**config.mk**
```make
export PLATFORM = ihp-sg13g2
export DESIGN_NAME = keypad_scan_flat
export DESIGN_NICKNAME = d
export VERILOG_FILES = /design/src/rtl/kypd_pkg.sv /design/src/rtl/keypad_scan_if.sv /design/src/rtl/kypd_sync.sv /design/src/rtl/keypad_scan.sv /design/src/flat_wrapper.sv
export SDC_FILE = /design/constraint.sdc
export NUM_CORES = 1
export LEC_CHECK = 0
export BUFFER_PORTS_ARGS = -buffer_cell sg13g2_buf_2
export CORE_MARGIN = 20
export CORE_UTILIZATION = 32
export DETAILED_ROUTE_END_ITERATION = 6
export PLACE_DENSITY_LB_ADDON = 0.3
export SLEW_MARGIN = 10
export SYNTH_ARGS = -nofsm -noshare
export SYNTH_HDL_FRONTEND = slang
export SYNTH_SLANG_ARGS = --single-unit
```
**constraint.sdc**
```tcl
create_clock -name CLK100MHZ -period 2.39 [get_ports CLK100MHZ]
set_input_delay 0.3585 -clock CLK100MHZ [delete_from_list [all_inputs] [get_ports CLK100MHZ]]
set_output_delay 0.3585 -clock CLK100MHZ [all_outputs]
set_load 0.005 [all_outputs]
```
**src/rtl/kypd_pkg.sv**
```systemverilog
// kypd_pkg: shared types and key layout for the 4x4 hex keypad scanner.
// KEY_MAP[row][col] follows the physical layout 1-2-3-A / 4-5-6-B / 7-8-9-C / 0-F-E-D.
package kypd_pkg;

    typedef enum logic [1:0] {
        IDLE,
        PRESS_PENDING,
        PRESSED,
        RELEASE_PENDING
    } kypd_state_e;

    typedef enum logic [1:0] {
        NONE,
        SINGLE,
        MULTI
    } round_res_e;

    // Packed as [row][col][nibble]; index 0 is the least-significant slot.
    localparam logic [3:0][3:0][3:0] KEY_MAP = {
        {4'hD, 4'hE, 4'hF, 4'h0},
        {4'hC, 4'h9, 4'h8, 4'h7},
        {4'hB, 4'h6, 4'h5, 4'h4},
        {4'hA, 4'h3, 4'h2, 4'h1}
    };

    function automatic logic [3:0] key_lookup(input logic [1:0] row, input logic [1:0] col);
        return KEY_MAP[row][col];
    endfunction

endpackage

```
**src/rtl/keypad_scan_if.sv**
```systemverilog
// keypad_scan_if: keypad pins plus the key-entry outputs of keypad_scan.
// master is the scanner side; slave is the keypad/display side.
interface keypad_scan_if;
    logic [3:0]  row_in;
    logic [3:0]  col_out;
    logic        clear;
    logic [3:0]  key_code;
    logic        key_valid;
    logic        key_held;
    logic [15:0] value;

    modport master (
        input  row_in,
        input  clear,
        output col_out,
        output key_code,
        output key_valid,
        output key_held,
        output value
    );

    modport slave (
        output row_in,
        output clear,
        input  col_out,
        input  key_code,
        input  key_valid,
        input  key_held,
        input  value
    );
endinterface

```
**src/rtl/kypd_sync.sv**
```systemverilog
// kypd_sync: parameterised-width two-flop synchronizer with a synchronous reset value.
module kypd_sync #(
    parameter int unsigned           WIDTH   = 4,
    parameter logic [WIDTH-1:0]      RST_VAL = '1
) (
    input  logic             clk,
    input  logic             rst,
    input  logic [WIDTH-1:0] d,
    output logic [WIDTH-1:0] q
);
    logic [WIDTH-1:0] meta;

    always_ff @(posedge clk) begin
        if (rst) begin
            meta <= RST_VAL;
            q    <= RST_VAL;
        end else begin
            meta <= d;
            q    <= meta;
        end
    end
endmodule

```
**src/rtl/keypad_scan.sv**
```systemverilog
// keypad_scan: column-multiplexed 4x4 hex keypad scanner with whole-round debounce.
// Accepted keys strobe key_valid and shift into the 16-bit entry register.
module keypad_scan
    import kypd_pkg::*;
#(
    parameter int unsigned SCAN_TICKS     = 100000,
    parameter int unsigned DEBOUNCE_SCANS = 4
) (
    input logic           CLK100MHZ,
    input logic           RST,
    keypad_scan_if.master kp
);
    localparam int unsigned   TW        = $clog2(SCAN_TICKS);
    localparam int unsigned   CW        = $clog2(DEBOUNCE_SCANS + 1);
    localparam logic [TW-1:0] LAST_TICK = TW'(SCAN_TICKS - 1);
    localparam logic [CW:0]   DB_TARGET = DEBOUNCE_SCANS[CW:0];

    logic [3:0]    rows_s;
    logic [TW-1:0] tick_cnt;
    logic [1:0]    col_idx;
    logic          last_tick;
    logic [15:0]   hits_acc;
    logic [15:0]   hits_now;
    round_res_e    res_now;
    round_res_e    res_q;
    logic [3:0]    code_now;
    logic [3:0]    code_q;
    logic          round_done;

    kypd_state_e   state;
    kypd_state_e   state_n;
    logic [CW-1:0] cnt;
    logic [CW-1:0] cnt_n;
    logic [CW:0]   cnt_inc;
    logic [3:0]    cand;
    logic [3:0]    cand_n;
    logic          accept;
    logic          match_held;

    logic [3:0]    key_code_q;
    logic          key_valid_q;
    logic [15:0]   value_q;

    kypd_sync #(
        .WIDTH   (4),
        .RST_VAL (4'b1111)
    ) u_sync (
        .clk (CLK100MHZ),
        .rst (RST),
        .d   (kp.row_in),
        .q   (rows_s)
    );

    assign last_tick  = (tick_cnt == LAST_TICK);
    assign kp.col_out = ~(4'b0001 << col_idx);

    // hits_now folds the current column's rows into the round so far; bit = row*4 + col.
    always_comb begin
        hits_now = hits_acc;
        for (int unsigned r = 0; r < 4; r++) begin
            hits_now[{r[1:0], col_idx}] = ~rows_s[r];
        end
        code_now = '0;
        for (int unsigned i = 0; i < 16; i++) begin
            if (hits_now[i]) code_now = key_lookup(i[3:2], i[1:0]);
        end
        if (hits_now == '0)       res_now = NONE;
        else if ($onehot(hits_now)) res_now = SINGLE;
        else                      res_now = MULTI;
    end

    always_ff @(posedge CLK100MHZ) begin
        if (RST) begin
            tick_cnt   <= '0;
            col_idx    <= '0;
            hits_acc   <= '0;
            round_done <= 1'b0;
            res_q      <= NONE;
            code_q     <= '0;
        end else begin
            round_done <= 1'b0;
            if (last_tick) begin
                tick_cnt <= '0;
                col_idx  <= col_idx + 2'd1;
                if (col_idx == 2'd3) begin
                    hits_acc   <= '0;
                    res_q      <= res_now;
                    code_q     <= code_now;
                    round_done <= 1'b1;
                end else begin
                    hits_acc <= hits_now;
                end
            end else begin
                tick_cnt <= tick_cnt + TW'(1);
            end
        end
    end

    assign cnt_inc    = {1'b0, cnt} + {{CW{1'b0}}, 1'b1};
    assign match_held = (res_q == SINGLE) && (code_q == key_code_q);

    always_comb begin
        state_n = state;
        cnt_n   = cnt;
        cand_n  = cand;
        accept  = 1'b0;
        if (round_done) begin
            unique case (state)
                IDLE: begin
                    if (res_q == SINGLE) begin
                        cand_n = code_q;
                        cnt_n  = CW'(1);
                        if (DEBOUNCE_SCANS == 1) begin
                            state_n = PRESSED;
                            accept  = 1'b1;
                        end else begin
                            state_n = PRESS_PENDING;
                        end
                    end
                end
                PRESS_PENDING: begin
                    if (res_q != SINGLE) begin
                        state_n = IDLE;
                    end else if (code_q == cand) begin
                        cnt_n = cnt_inc[CW-1:0];
                        if (cnt_inc >= DB_TARGET) begin
                            state_n = PRESSED;
                            accept  = 1'b1;
                        end
                    end else begin
                        cand_n = code_q;
                        cnt_n  = CW'(1);
                    end
                end
                PRESSED: begin
                    if (!match_held) begin
                        // A single NONE round already satisfies a one-round release.
                        if (res_q == NONE && DEBOUNCE_SCANS == 1) begin
                            state_n = IDLE;
                        end else begin
                            state_n = RELEASE_PENDING;
                        end
                        cnt_n = (res_q == NONE) ? CW'(1) : '0;
                    end
                end
                RELEASE_PENDING: begin
                    if (match_held) begin
                        state_n = PRESSED;
                    end else if (res_q == NONE) begin
                        cnt_n = cnt_inc[CW-1:0];
                        if (cnt_inc >= DB_TARGET) state_n = IDLE;
                    end else begin
                        cnt_n = '0;
                    end
                end
                default: state_n = IDLE;
            endcase
        end
    end

    always_ff @(posedge CLK100MHZ) begin
        if (RST) begin
            state       <= IDLE;
            cnt         <= '0;
            cand        <= '0;
            key_code_q  <= '0;
            key_valid_q <= 1'b0;
            value_q     <= '0;
        end else begin
            state       <= state_n;
            cnt         <= cnt_n;
            cand        <= cand_n;
            key_valid_q <= accept;
            if (accept) key_code_q <= code_q;
            if (kp.clear)    value_q <= '0;
            else if (accept) value_q <= {value_q[11:0], code_q};
        end
    end

    assign kp.key_code  = key_code_q;
    assign kp.key_valid = key_valid_q;
    assign kp.key_held  = (state == PRESSED) || (state == RELEASE_PENDING);
    assign kp.value     = value_q;

endmodule

```
**src/flat_wrapper.sv**
```systemverilog
// flat-port wrapper written by rule: the top's interface ports become plain ports
module keypad_scan_flat import kypd_pkg::*;
#(
    parameter int unsigned SCAN_TICKS     = 100000,
    parameter int unsigned DEBOUNCE_SCANS = 4
)
  (CLK100MHZ, RST, kp_row_in, kp_clear, kp_col_out, kp_key_code, kp_key_valid, kp_key_held, kp_value);
  keypad_scan_if kp_i ();
  input logic CLK100MHZ;
  input logic RST;
  input wire logic [$bits(kp_i.row_in)-1:0] kp_row_in;
  input wire logic [$bits(kp_i.clear)-1:0] kp_clear;
  output wire logic [$bits(kp_i.col_out)-1:0] kp_col_out;
  output wire logic [$bits(kp_i.key_code)-1:0] kp_key_code;
  output wire logic [$bits(kp_i.key_valid)-1:0] kp_key_valid;
  output wire logic [$bits(kp_i.key_held)-1:0] kp_key_held;
  output wire logic [$bits(kp_i.value)-1:0] kp_value;
  assign kp_i.row_in = kp_row_in;
  assign kp_i.clear = kp_clear;
  assign kp_col_out = kp_i.col_out;
  assign kp_key_code = kp_i.key_code;
  assign kp_key_valid = kp_i.key_valid;
  assign kp_key_held = kp_i.key_held;
  assign kp_value = kp_i.value;
  keypad_scan #(.SCAN_TICKS(SCAN_TICKS), .DEBOUNCE_SCANS(DEBOUNCE_SCANS)) u_core (.CLK100MHZ(CLK100MHZ), .RST(RST), .kp(kp_i));
endmodule
```
# Yosys cells after proc, flatten, opt, wreduce, memory -nomap -nowiden
# Index checks and enable logic that the tools add are counted.
word_totals:
  wordCells: 142
  inputBits: 7
  ff_bits: 80
  out_inout_bits: 26
classes:
  eq_ne: 19
  shifts: 1
  addsub: 18
  mux: 58
  n_reduce_logical: 17
  bitwise: 6
  n_lt_le_gt_ge: 9
op_table:
  columns: ["cell", "n"]
  rows:
  - ["$bwmux 16", 4]
  - ["$mux 4", 16]
  - ["$add 5x5->5", 7]
  - ["$mux 2", 12]
  - ["$mux 3", 6]
  - ["$add 17x1->17 const B", 1]
  - ["$eq 17x17->1 const B", 1]
  - ["$add 1x1->2", 8]
  - ["$logic_not 16->1", 1]
  - ["$mux 16", 1]
  - ["$mux 1", 12]
  - ["$ne 3x1->1 const B", 4]
  - ["$pmux 3 s4", 1]
  - ["$lt 4x5->1 const B", 2]
  - ["$reduce_and 5->1", 2]
  - ["$demux 1 s2", 4]
  - ["$eq 4x4->1", 2]
  - ["$ge 4x1->1 const B", 2]
  - ["$ne 2x2->1 const B", 4]
  - ["$pmux 2 s4", 1]
  - ["$pmux 4 s2", 1]
  - ["$reduce_and 7->1", 1]
  - ["$eq 2x2->1 const B", 3]
  - ["$reduce_or 2->1", 3]
  - ["other kinds (18)", 29]

# Depth between registers and ports, before layout
# Gate-level depths: netlist of the first run.
logic_depth:
  ltp_word: 24
  depth_mapped: 14
  depth_no_buf: 12

# Hierarchy
# A second synthesis of the first run with hierarchy kept.
unflattened:
  hier_cells: 599
  hier_area_um2: 8850.4
modules_own_cells:
  columns: ["mod", "seq_area_each_um2", "cells_each", "n_inst", "area_per_inst_um2"]
  rows:
  - ["keypad_scan", 3527.2, 582, 1, 8378.7]
  - ["kypd_sync", 391.9, 17, 1, 471.7]

# Worst setup path after synthesis of the first run
# OpenSTA, ideal clock, no wires.
synth_path:
  kind: "flip-flop to flip-flop"
  start: "register u_core.col_idx[0]"
  end: "register u_core.res_q[0]"
  stages_incl_launch_ff: 13
  setup_slack_ps: 506
  arrival_time_ps: 1767
  required_time_ps: 2273
  cell_sequence: "dfrbpq_1 > buf_16 > mux2_1 > xnor2_1 > o21ai_1 > xnor2_1 > xnor2_1 > xnor2_1 > xnor2_1 > a21o_1 > a21o_1 > and4_1 > a21o_1"
synth_via:
  elab_chain_cells: 15
  word_cells_on_any_way: 45
  classes_between: "add/sub (15); order compare (8); eq/ne (2); mux (14); reduce/logical (6)"
synth_rtl:
  columns: ["item", "line_no", "rtl"]
  rows:
  - ["start, declared", "keypad_scan.sv:20", "logic [1:0] col_idx;"]
  - ["start signal, assigned", "keypad_scan.sv:84", "col_idx <= col_idx + 2'd1;"]
  - ["$lt 2x5->1 (not written as such) / $ge 2x1->1 (equally long branches)", "keypad_scan.sv:61", "hits_now[{r[1:0], col_idx}] = ~rows_s[r];"]
  - ["$logic_and 1x1->1 (not written as such)", "keypad_scan.sv:61", null]
  - ["$mux 1 (not written as such)", "keypad_scan.sv:61", null]
  - ["$demux 1 s2", "keypad_scan.sv:61", null]
  - ["$bwmux 16 (4 in a row)", "keypad_scan.sv:61", null]
  - ["$add 1x1->2 (not written as such)", "keypad_scan.sv:68", "else if ($onehot(hits_now)) res_now = SINGLE;"]
  - ["$add 5x5->5 (not written as such) (3 in a row)", "keypad_scan.sv:68", null]
  - ["$eq 5x1->1", "keypad_scan.sv:68", null]
  - ["$mux 2", "keypad_scan.sv:68", null]
  - ["$mux 2", "keypad_scan.sv:67", "if (hits_now == '0) res_now = NONE;"]
  - ["end signal, assigned", "keypad_scan.sv:87", "res_q <= res_now;"]
  - ["end, declared", "keypad_scan.sv:25", "round_res_e res_q;"]
# Several ways; a longest one is shown, not always the timed one.
# A chain may end at the register's enable or synchronous reset.

# Worst setup path after layout of the first run
# Same ends and word-level chain as after synthesis.

==> Flow_metrics.wiki, run 1 <==
{| class="wikitable"
! Metric !! Value
|-
| Outcome || finished, violations left
|-
| Violations in the final reports || fanout limit
|-
| H-Tree Level Count || 4
|-
| First-iteration detailed-routing DRC count || 212
|-
| Setup slack at placement || 261 ps
|-
| Crit Path Max Fanout || 8
|-
| TritonCTS clock tree || built
|-
| Syn_area_per_cell || 14.1 um2
|-
| Clock latency reported for the late side of the worst-skew pair || 300 ps
|-
| Sequential power share || 54.7%
|-
| Num rows || 44
|-
| Vias || 4545
|-
| Final hold violation count || 0
|-
| Post-detailed-route via-to-cell ratio || 5.82
|-
| Total non-filler cell area in the finished layout || 0.0108 mm2
|-
| Number of detailed-route iterations in the first pass || 4
|-
| Overall track demand over capacity in global routing || 5.34%
|-
| Net Sw Power || 485 uW
|-
| GRT overflow || 0
|-
| Final net count || 790
|-
| Total negative setup slack || 0 ps
|-
| Count of buffer and inverter cells on the critical path || 2
|-
| Die boundary height || 211 um
|-
| Wire length of the first global-routing pass || 28000 um
|-
| Worst Slack Setup Final || 255 ps
|-
| Clock root cell || sg13g2_buf_8
|-
| Clock network fraction of total power || 42.9%
|-
| Cell accounting for the most synthesized area || sg13g2_dfrbpq_1
|-
| Area grow syn2layout || 16.0%
|-
| Leakage component of the power || 1140 nW
|-
| Total cell area at the placement stage || 0.0101 mm2
|-
| Actual transition at the worst max-transition pin || 352 ps
|-
| Top_reg_cell synth || sg13g2_dfrbpq_1
|-
| Die outline area || 0.0444 mm2
|-
| RSZ-0062 raised after global routing || no
|-
| Post-route DRC violation count || 0
|-
| Fin crit period || 2130 ps
|-
| Fmax || 468 MHz
|-
| Overall die width || 211 um
|-
| Number of synthesized register bits || 80
|-
| CP required || 2560 ps
|-
| Crit-path slowest cell || sg13g2_dfrbpq_1
|-
| CTS resizes || 0
|-
| Syn Std Cell Area || 0.00931 mm2
|-
| Pins over their fanout limit || 1
|-
| Endpoint kind of the worst setup timing path || register
|-
| Power Density || 308 mW/mm2
|-
| Number of clock sinks || 80
|-
| Tightest Hold Check Type || input port to register
|-
| Total Metal3 wirelength after detailed routing || 8240 um
|-
| Most numerous cell in the Yosys netlist || sg13g2_nand2_1
|-
| Starting density of the core || 32.9%
|-
| Number of well taps || 0
|-
| Cells traversed along the worst timing path || buf_2 > buf_2 > mux2_1 > xor2_1 > o21ai_1 > xnor2_1 > xnor2_1 > o21ai_1 > and4_1 > nand4_1 > nand2_1 > and4_1 > a21o_1
|-
| Post-CTS Setup Repair Bufs || 0
|-
| Largest net degree at the start of global routing || 17
|-
| Routed length on Metal4 || 683 um
|-
| Number of buffers inserted for hold repair after clock tree synthesis || 0
|-
| Post-detailed-routing wire length || 17300 um
|-
| Count of maximum capacitance violations || 0
|-
| Crit path launch type || register
|-
| Total power consumption of the routed design || 3.32 mW
|-
| Max incr delay on CP || 240 ps
|-
| I/O Buffers || 32
|-
| Sequential element share of the synthesized area || 42.1%
|-
| Family with the most delay on the worst path || simple AND/OR/NAND/NOR gates
|-
| Worst-case clock skew || 7.87 ps
|-
| Wl on Metal2 || 8410 um
|-
| Synth cell count leaders || sg13g2_nand2_1, sg13g2_dfrbpq_1, sg13g2_nor2_1, sg13g2_a21oi_1, sg13g2_o21ai_1
|-
| Crit share post-route || 89.3%
|-
| Class of the most critical setup path || register to register
|-
| CTS Buffer Depth || 2
|-
| Peak ir drop on the vdd network || 5.35 mV
|-
| Part of the power in combinational logic || 2.4%
|-
| RePlAce Congestion || 0.494
|-
| Yosys warning total || 1
|-
| Portion of synthesized cell area occupied by the leading cell type || 42.1%
|-
| Proportion of layout cells with a drive suffix above 1 || 7.30%
|-
| Fin. max-slew vios || 0
|-
| Clock buffers created by TritonCTS || 17
|-
| Net Sw Frac || 14.6%
|-
| Mean routed wirelength per cell || 22.2 um
|-
| Vias in the first global route || 4602
|-
| Antenna-violating nets left || 0
|-
| Worst hold-check slack || 227 ps
|-
| Clock slew at reported path FFs || 30 ps
|-
| Number of ports placed on the die boundary || 33
|-
| Number of antenna violations at the first check in global routing || 0
|-
| Top area cells in the synthesized netlist || sg13g2_dfrbpq_1, sg13g2_nand2_1, sg13g2_a21oi_1, sg13g2_nor2_1, sg13g2_o21ai_1
|-
| Signal arrival time at the worst endpoint || 2310 ps
|-
| Total half-perimeter wirelength after legalization and detailed placement || 13500 um
|-
| Post-synth cell types || 32
|-
| ANT cells || 0
|-
| Total core area || 0.0283 mm2
|-
| Setup-failing EPs final || 0
|-
| Internal power of the cells || 2.84 mW
|-
| Worst slew margin relative to its limit || 86.0%
|-
| Post-Syn Instances || 659
|}
==> power by group through the flow <==
stage / sequential, mW / clock (mW) / combinational [mW]
6_report: 1.82 / 1.43 / 0.0804
5_1_grt: 1.82 / 1.51 / 0.0918
4_1_cts: 1.82 / 1.46 / 0.0788
3_5_place_dp: 1.83 / 0 / 0.0786
3_3_place_gp: 1.83 / 0 / 0.0794
2_1_floorplan: 1.83 / 0 / 0.0625
==> worst paths after layout <==
| path | startpoint | end | slack (ps) | cells past startpoint |
|---|---|---|---|---|
| hold / removal | kp_row_in[2] | u_core.u_sync.meta[2]$_SDFF_PP1_ | 230 | 2 |
| setup reg to reg | u_core.col_idx[0]$_SDFFE_PP0P_ | u_core.res_q[0]$_SDFFE_PP0P_ | 260 | 13 |
| setup / recovery | u_core.col_idx[0]$_SDFFE_PP0P_ | u_core.res_q[0]$_SDFFE_PP0P_ | 260 | 13 |
| hold reg to reg | u_core.u_sync.meta[0]$_SDFF_PP1_ | u_core.u_sync.q[0]$_SDFF_PP1_ | 280 | 1 |
==> routing by layer <==
metal | part of all wire, % | track usage (%) | vias to the layer above
Metal5 | 0 | 0 | -
Metal4 | 3.9 | 0 | 0
Metal3 | 48 | 9.15 | 83
Metal1 | - | - | 2442
Metal2 | 49 | 12.6 | 2020
==> worst register-to-register path, delay by kind of cell, from the launching register on <==
family	cells	stage delay [ps]
AOI/OAI and AO/OA	3	400
muxes	1	170
buffers and inverters	2	290
DFF	1	240
xor gates and xnor gates	3	390
and+or+nand+nor	4	530
==> sequential cells by signal (all words and copies together) (netlist names), 2 cells and up <==
name and cells:
u_core.kp.key_code 4, u_core.tick_cnt 17, u_core.col_idx 2, u_core.cand 4, u_core.cnt 3, u_core.u_sync.meta 4
u_core.res_q 2, u_core.state 2, u_core.u_sync.q 4, u_core.hits_acc 16, u_core.kp.value 16, u_core.code_q 4
==> final cells by class <==
cell class / instances / area [um2]
clock buffers: 17 / 749
fillers: 1848 / 17500
inverters: 27 / 149
multi-input cells: 499 / 4780
flip-flops and latches: 80 / 3920
tie cells: 80 / 581
repair buffers: 78 / 631
==> cells by family (layout without fill, tap and decap cells) <==
kind of cell,Yosys count,in the layout,synth area share (%)
buf+inv,79,122,6.55
xor+xnor,51,51,7.95
simple gates,291,291,26.2
other cells,1,80,0.0779
flops,80,80,42.1
compound gates,151,151,16.0
mux,6,6,1.17
==> stage by stage <==
step	utilization (%)	std cells
floorplan	-	738
global placement	35.5	764
detailed placement	35.5	764
CTS	38.1	781
global route	38.1	781
finish	38.1	781
==> layout by cell type, fill, tap and decap left out, types with 7 or more instances in the layout <==
cell type / count
sg13g2_nand3b_1: 7
sg13g2_xor2_1: 20
sg13g2_nand2b_1: 16
sg13g2_buf_2: 36
sg13g2_nor2_1: 74
sg13g2_tiehi: 80
sg13g2_nor2b_1: 11
sg13g2_inv_1: 26
sg13g2_a21o_1: 11
sg13g2_nand3_1: 14
sg13g2_dfrbpq_1: 80
sg13g2_a21oi_1: 61
sg13g2_o21ai_1: 50
sg13g2_buf_1: 42
sg13g2_xnor2_1: 31
sg13g2_nor3_1: 26
sg13g2_nand4_1: 9
sg13g2_nand2_1: 93
sg13g2_or2_1: 13
sg13g2_and2_1: 13
sg13g2_buf_16: 16
sg13g2_a22oi_1: 21
sg13g2_a221oi_1: 8
(Power assumes the default switching activity.)
==> run 2, diff against run 1 <==
--- a/config.mk
+++ b/config.mk
@@ -9,6 +9,7 @@
 export CORE_MARGIN = 20
 export CORE_UTILIZATION = 32
 export DETAILED_ROUTE_END_ITERATION = 6
+export HOLD_SLACK_MARGIN = 0.05
 export PLACE_DENSITY_LB_ADDON = 0.3
 export SLEW_MARGIN = 10
 export SYNTH_ARGS = -nofsm -noshare
==> constraint.sdc (replaced) <==
create_clock -name CLK100MHZ -period 2.39 [get_ports CLK100MHZ]
set_input_delay 0 -clock CLK100MHZ [delete_from_list [all_inputs] [get_ports CLK100MHZ]]
set_output_delay 0 -clock CLK100MHZ [all_outputs]
set_load 0.005 [all_outputs]
==> Flow_metrics.wiki, run 2 (synthesis gave the netlist of run 1 again) <==
{| class="wikitable"
! Metric !! Value
|-
| Number of well taps || 0 (unchanged)
|-
| Total cell area at the placement stage || 0.0101 mm2 (unchanged)
|-
| Most frequent standard cell in the layout excluding fill and tap cells || sg13g2_nand2_1
|-
| I/O Buffers || 32 (unchanged)
|-
| Mean routed wirelength per cell || 22.0 um (-0.88%)
|-
| Count of maximum capacitance violations || 0 (unchanged)
|-
| Leakage component of the power || 1130 nW (-0.42%)
|-
| Overall die width || 211 um (unchanged)
|-
| H-Tree Level Count || 4 (unchanged)
|-
| Fin. max-slew vios || 0 (unchanged)
|-
| Max incr delay on CP || 240 ps (about the same)
|-
| Overall track demand over capacity in global routing || 5.34% (about the same)
|-
| Final net count || 798 (+1.0%)
|-
| Vias in the first global route || 4604 (+0.043%)
|-
| Die outline area || 0.0444 mm2 (unchanged)
|-
| Total half-perimeter wirelength after legalization and detailed placement || 13500 um (unchanged)
|-
| Clock root cell || sg13g2_buf_8
|-
| Antenna-violating nets left || 0 (unchanged)
|-
| Outcome || finished, violations left
|-
| Actual transition at the worst max-transition pin || 359 ps (+7.53 ps)
|-
| Worst-case clock skew || 3.69 ps (-4.18 ps)
|-
| RSZ-0062 raised after global routing || no
|-
| CP required || 2570 ps (about the same)
|-
| Tightest Hold Check Type || input port to register
|-
| CTS Buffer Depth || 2 (unchanged)
|-
| Die boundary height || 211 um (unchanged)
|-
| Peak ir drop on the vdd network || 5.38 mV (+0.53%)
|-
| Number of detailed-route iterations in the first pass || 4 (unchanged)
|-
| Post-route DRC violation count || 0 (unchanged)
|-
| Number of ports placed on the die boundary || 33 (unchanged)
|-
| Crit-path slowest cell || sg13g2_dfrbpq_1
|-
| Fmax || 466 MHz (-0.59%)
|-
| Fin crit period || 2150 ps (+12.6 ps)
|-
| Class of the most critical setup path || register to register
|-
| CTS resizes || 0 (unchanged)
|-
| Signal arrival time at the worst endpoint || 2320 ps (about the same)
|-
| Total non-filler cell area in the finished layout || 0.0109 mm2 (+1.2%)
|-
| Pins over their fanout limit || 1 (unchanged)
|-
| Family with the most delay on the worst path || simple AND/OR/NAND/NOR gates
|-
| GRT overflow || 0 (unchanged)
|-
| Cells traversed along the worst timing path || buf_2 > buf_2 > mux2_1 > xor2_1 > o21ai_1 > xnor2_1 > xnor2_1 > o21ai_1 > and4_1 > nand4_1 > nand2_1 > and4_1 > a21o_1
|-
| Number of clock sinks || 80 (unchanged)
|-
| RePlAce Congestion || 0.494 (unchanged)
|-
| Final hold violation count || 0 (unchanged)
|-
| Endpoint kind of the worst setup timing path || register
|-
| Vias || 4591 (+1.0%)
|-
| Area grow syn2layout || 17.4%
|-
| Setup-failing EPs final || 0 (unchanged)
|-
| Clock buffers created by TritonCTS || 17 (unchanged)
|-
| Wire length of the first global-routing pass || 28000 um (about the same)
|-
| Clock slew at reported path FFs || 30 ps (about the same)
|-
| Final core area utilization || 38.6% (+0.46 points)
|-
| Largest register FFs || 17 (unchanged)
|-
| Crit Path Max Fanout || 8 (unchanged)
|-
| Worst slew margin relative to its limit || 85.7% (-0.30 points)
|-
| Crit share post-route || 89.8% (+0.53 points)
|-
| Starting density of the core || 32.9% (unchanged)
|-
| Total core area || 0.0283 mm2 (unchanged)
|-
| Post-detailed-route via-to-cell ratio || 5.82 (about the same)
|-
| Crit path launch type || register
|-
| Commonest non-fill, non-tap cells in the layout || sg13g2_nand2_1, sg13g2_dfrbpq_1, sg13g2_tiehi, sg13g2_nor2_1, sg13g2_a21oi_1
|-
| Clock latency reported for the late side of the worst-skew pair || 290 ps (about the same)
|-
| Number of antenna violations at the first check in global routing || 0 (unchanged)
|-
| Post-detailed-routing wire length || 17400 um (+0.13%)
|-
| TritonCTS clock tree || built
|-
| Num rows || 44 (unchanged)
|-
| Power Density || 305 mW/mm2 (-0.91%)
|-
| Proportion of layout cells with a drive suffix above 1 || 7.22% (-0.074 points)
|-
| First-iteration detailed-routing DRC count || 234 (+10%)
|-
| Register bank with the most flops || u_core.tick_cnt
|-
| ANT cells || 0 (unchanged)
|-
| Largest net degree at the start of global routing || 17 (unchanged)
|-
| Count of buffer and inverter cells on the critical path || 2 (unchanged)
|-
| Total negative setup slack || 0 ps (unchanged)
|-
| Total power consumption of the routed design || 3.33 mW (+0.29%)
|-
| Violations in the final reports || fanout limit
|}
## run 2: changes by cell type in the layout (fill, tap and decap cells not counted), sizes merged
cell | previous run | this run
dlygate4sd3 | 0 | 8
## run 2: worst paths after layout
check	cells after the start	startpoint	slack [ps]	endpoint
max	13	u_core.col_idx[0]$_SDFFE_PP0P_	240	u_core.res_q[0]$_SDFFE_PP0P_
min	3	kp_row_in[0]	230	u_core.u_sync.meta[0]$_SDFF_PP1_
max reg2reg	13	u_core.col_idx[0]$_SDFFE_PP0P_	240	u_core.res_q[0]$_SDFFE_PP0P_
min reg2reg	1	u_core.u_sync.meta[0]$_SDFF_PP1_	280	u_core.u_sync.q[0]$_SDFF_PP1_
## run 2: power by group
group	internal, mW	switching (mW)	total [mW]
clock	1.00	0.427	1.43
combinational	0.0329	0.0548	0.0878
sequential	1.81	0.00590	1.82
total	2.84	0.487	3.33
## run 2: repair_timing
| action | CTS | global route |
|---|---|---|
| hold buffers | 8 | 0 |
| setup buffers | 0 | 0 |
| hold endpoints to repair | 8 | 0 |
## run 2: per-stage QoR
| step | instances | worst slack [ps] | hold slack, ps |
|---|---|---|---|
| 6_report | 789 | 243 | 232 |
| 5_1_grt | 789 | 21.4 | 213 |
| 4_1_cts | 789 | 234 | 221 |
| 3_5_place_dp | 764 | 261 | 168 |
| 3_3_place_gp | 764 | 221 | 167 |
| 2_1_floorplan | 738 | 506 | 105 |
## run 2: per-layer routing
metal	up-vias	global-route usage (%)	wire, um
Metal5	-	0	0
Metal4	0	0	503
Metal3	83	9.11	8290
Metal2	2048	12.6	8560
Metal1	2460	-	-
## run 2: layout make-up
cell class | count | area (um2)
fill | 1837 | 17400
timing repair buffer | 86 | 762
multi-input combinational | 499 | 4780
inverter | 27 | 149
sequential | 80 | 3920
clock buffer | 17 | 749
tie | 80 | 581
## run 2: worst reg2reg max path, stage delays in order, from the launching register on
cell and delay, ps:
sg13g2_dfrbpq_1 240, sg13g2_buf_2 170, sg13g2_buf_2 130, sg13g2_mux2_1 170, sg13g2_xor2_1 100, sg13g2_o21ai_1 170
sg13g2_xnor2_1 140, sg13g2_xnor2_1 150, sg13g2_o21ai_1 130, sg13g2_and4_1 190, sg13g2_nand4_1 110, sg13g2_nand2_1 60
sg13g2_and4_1 170, sg13g2_a21o_1 110
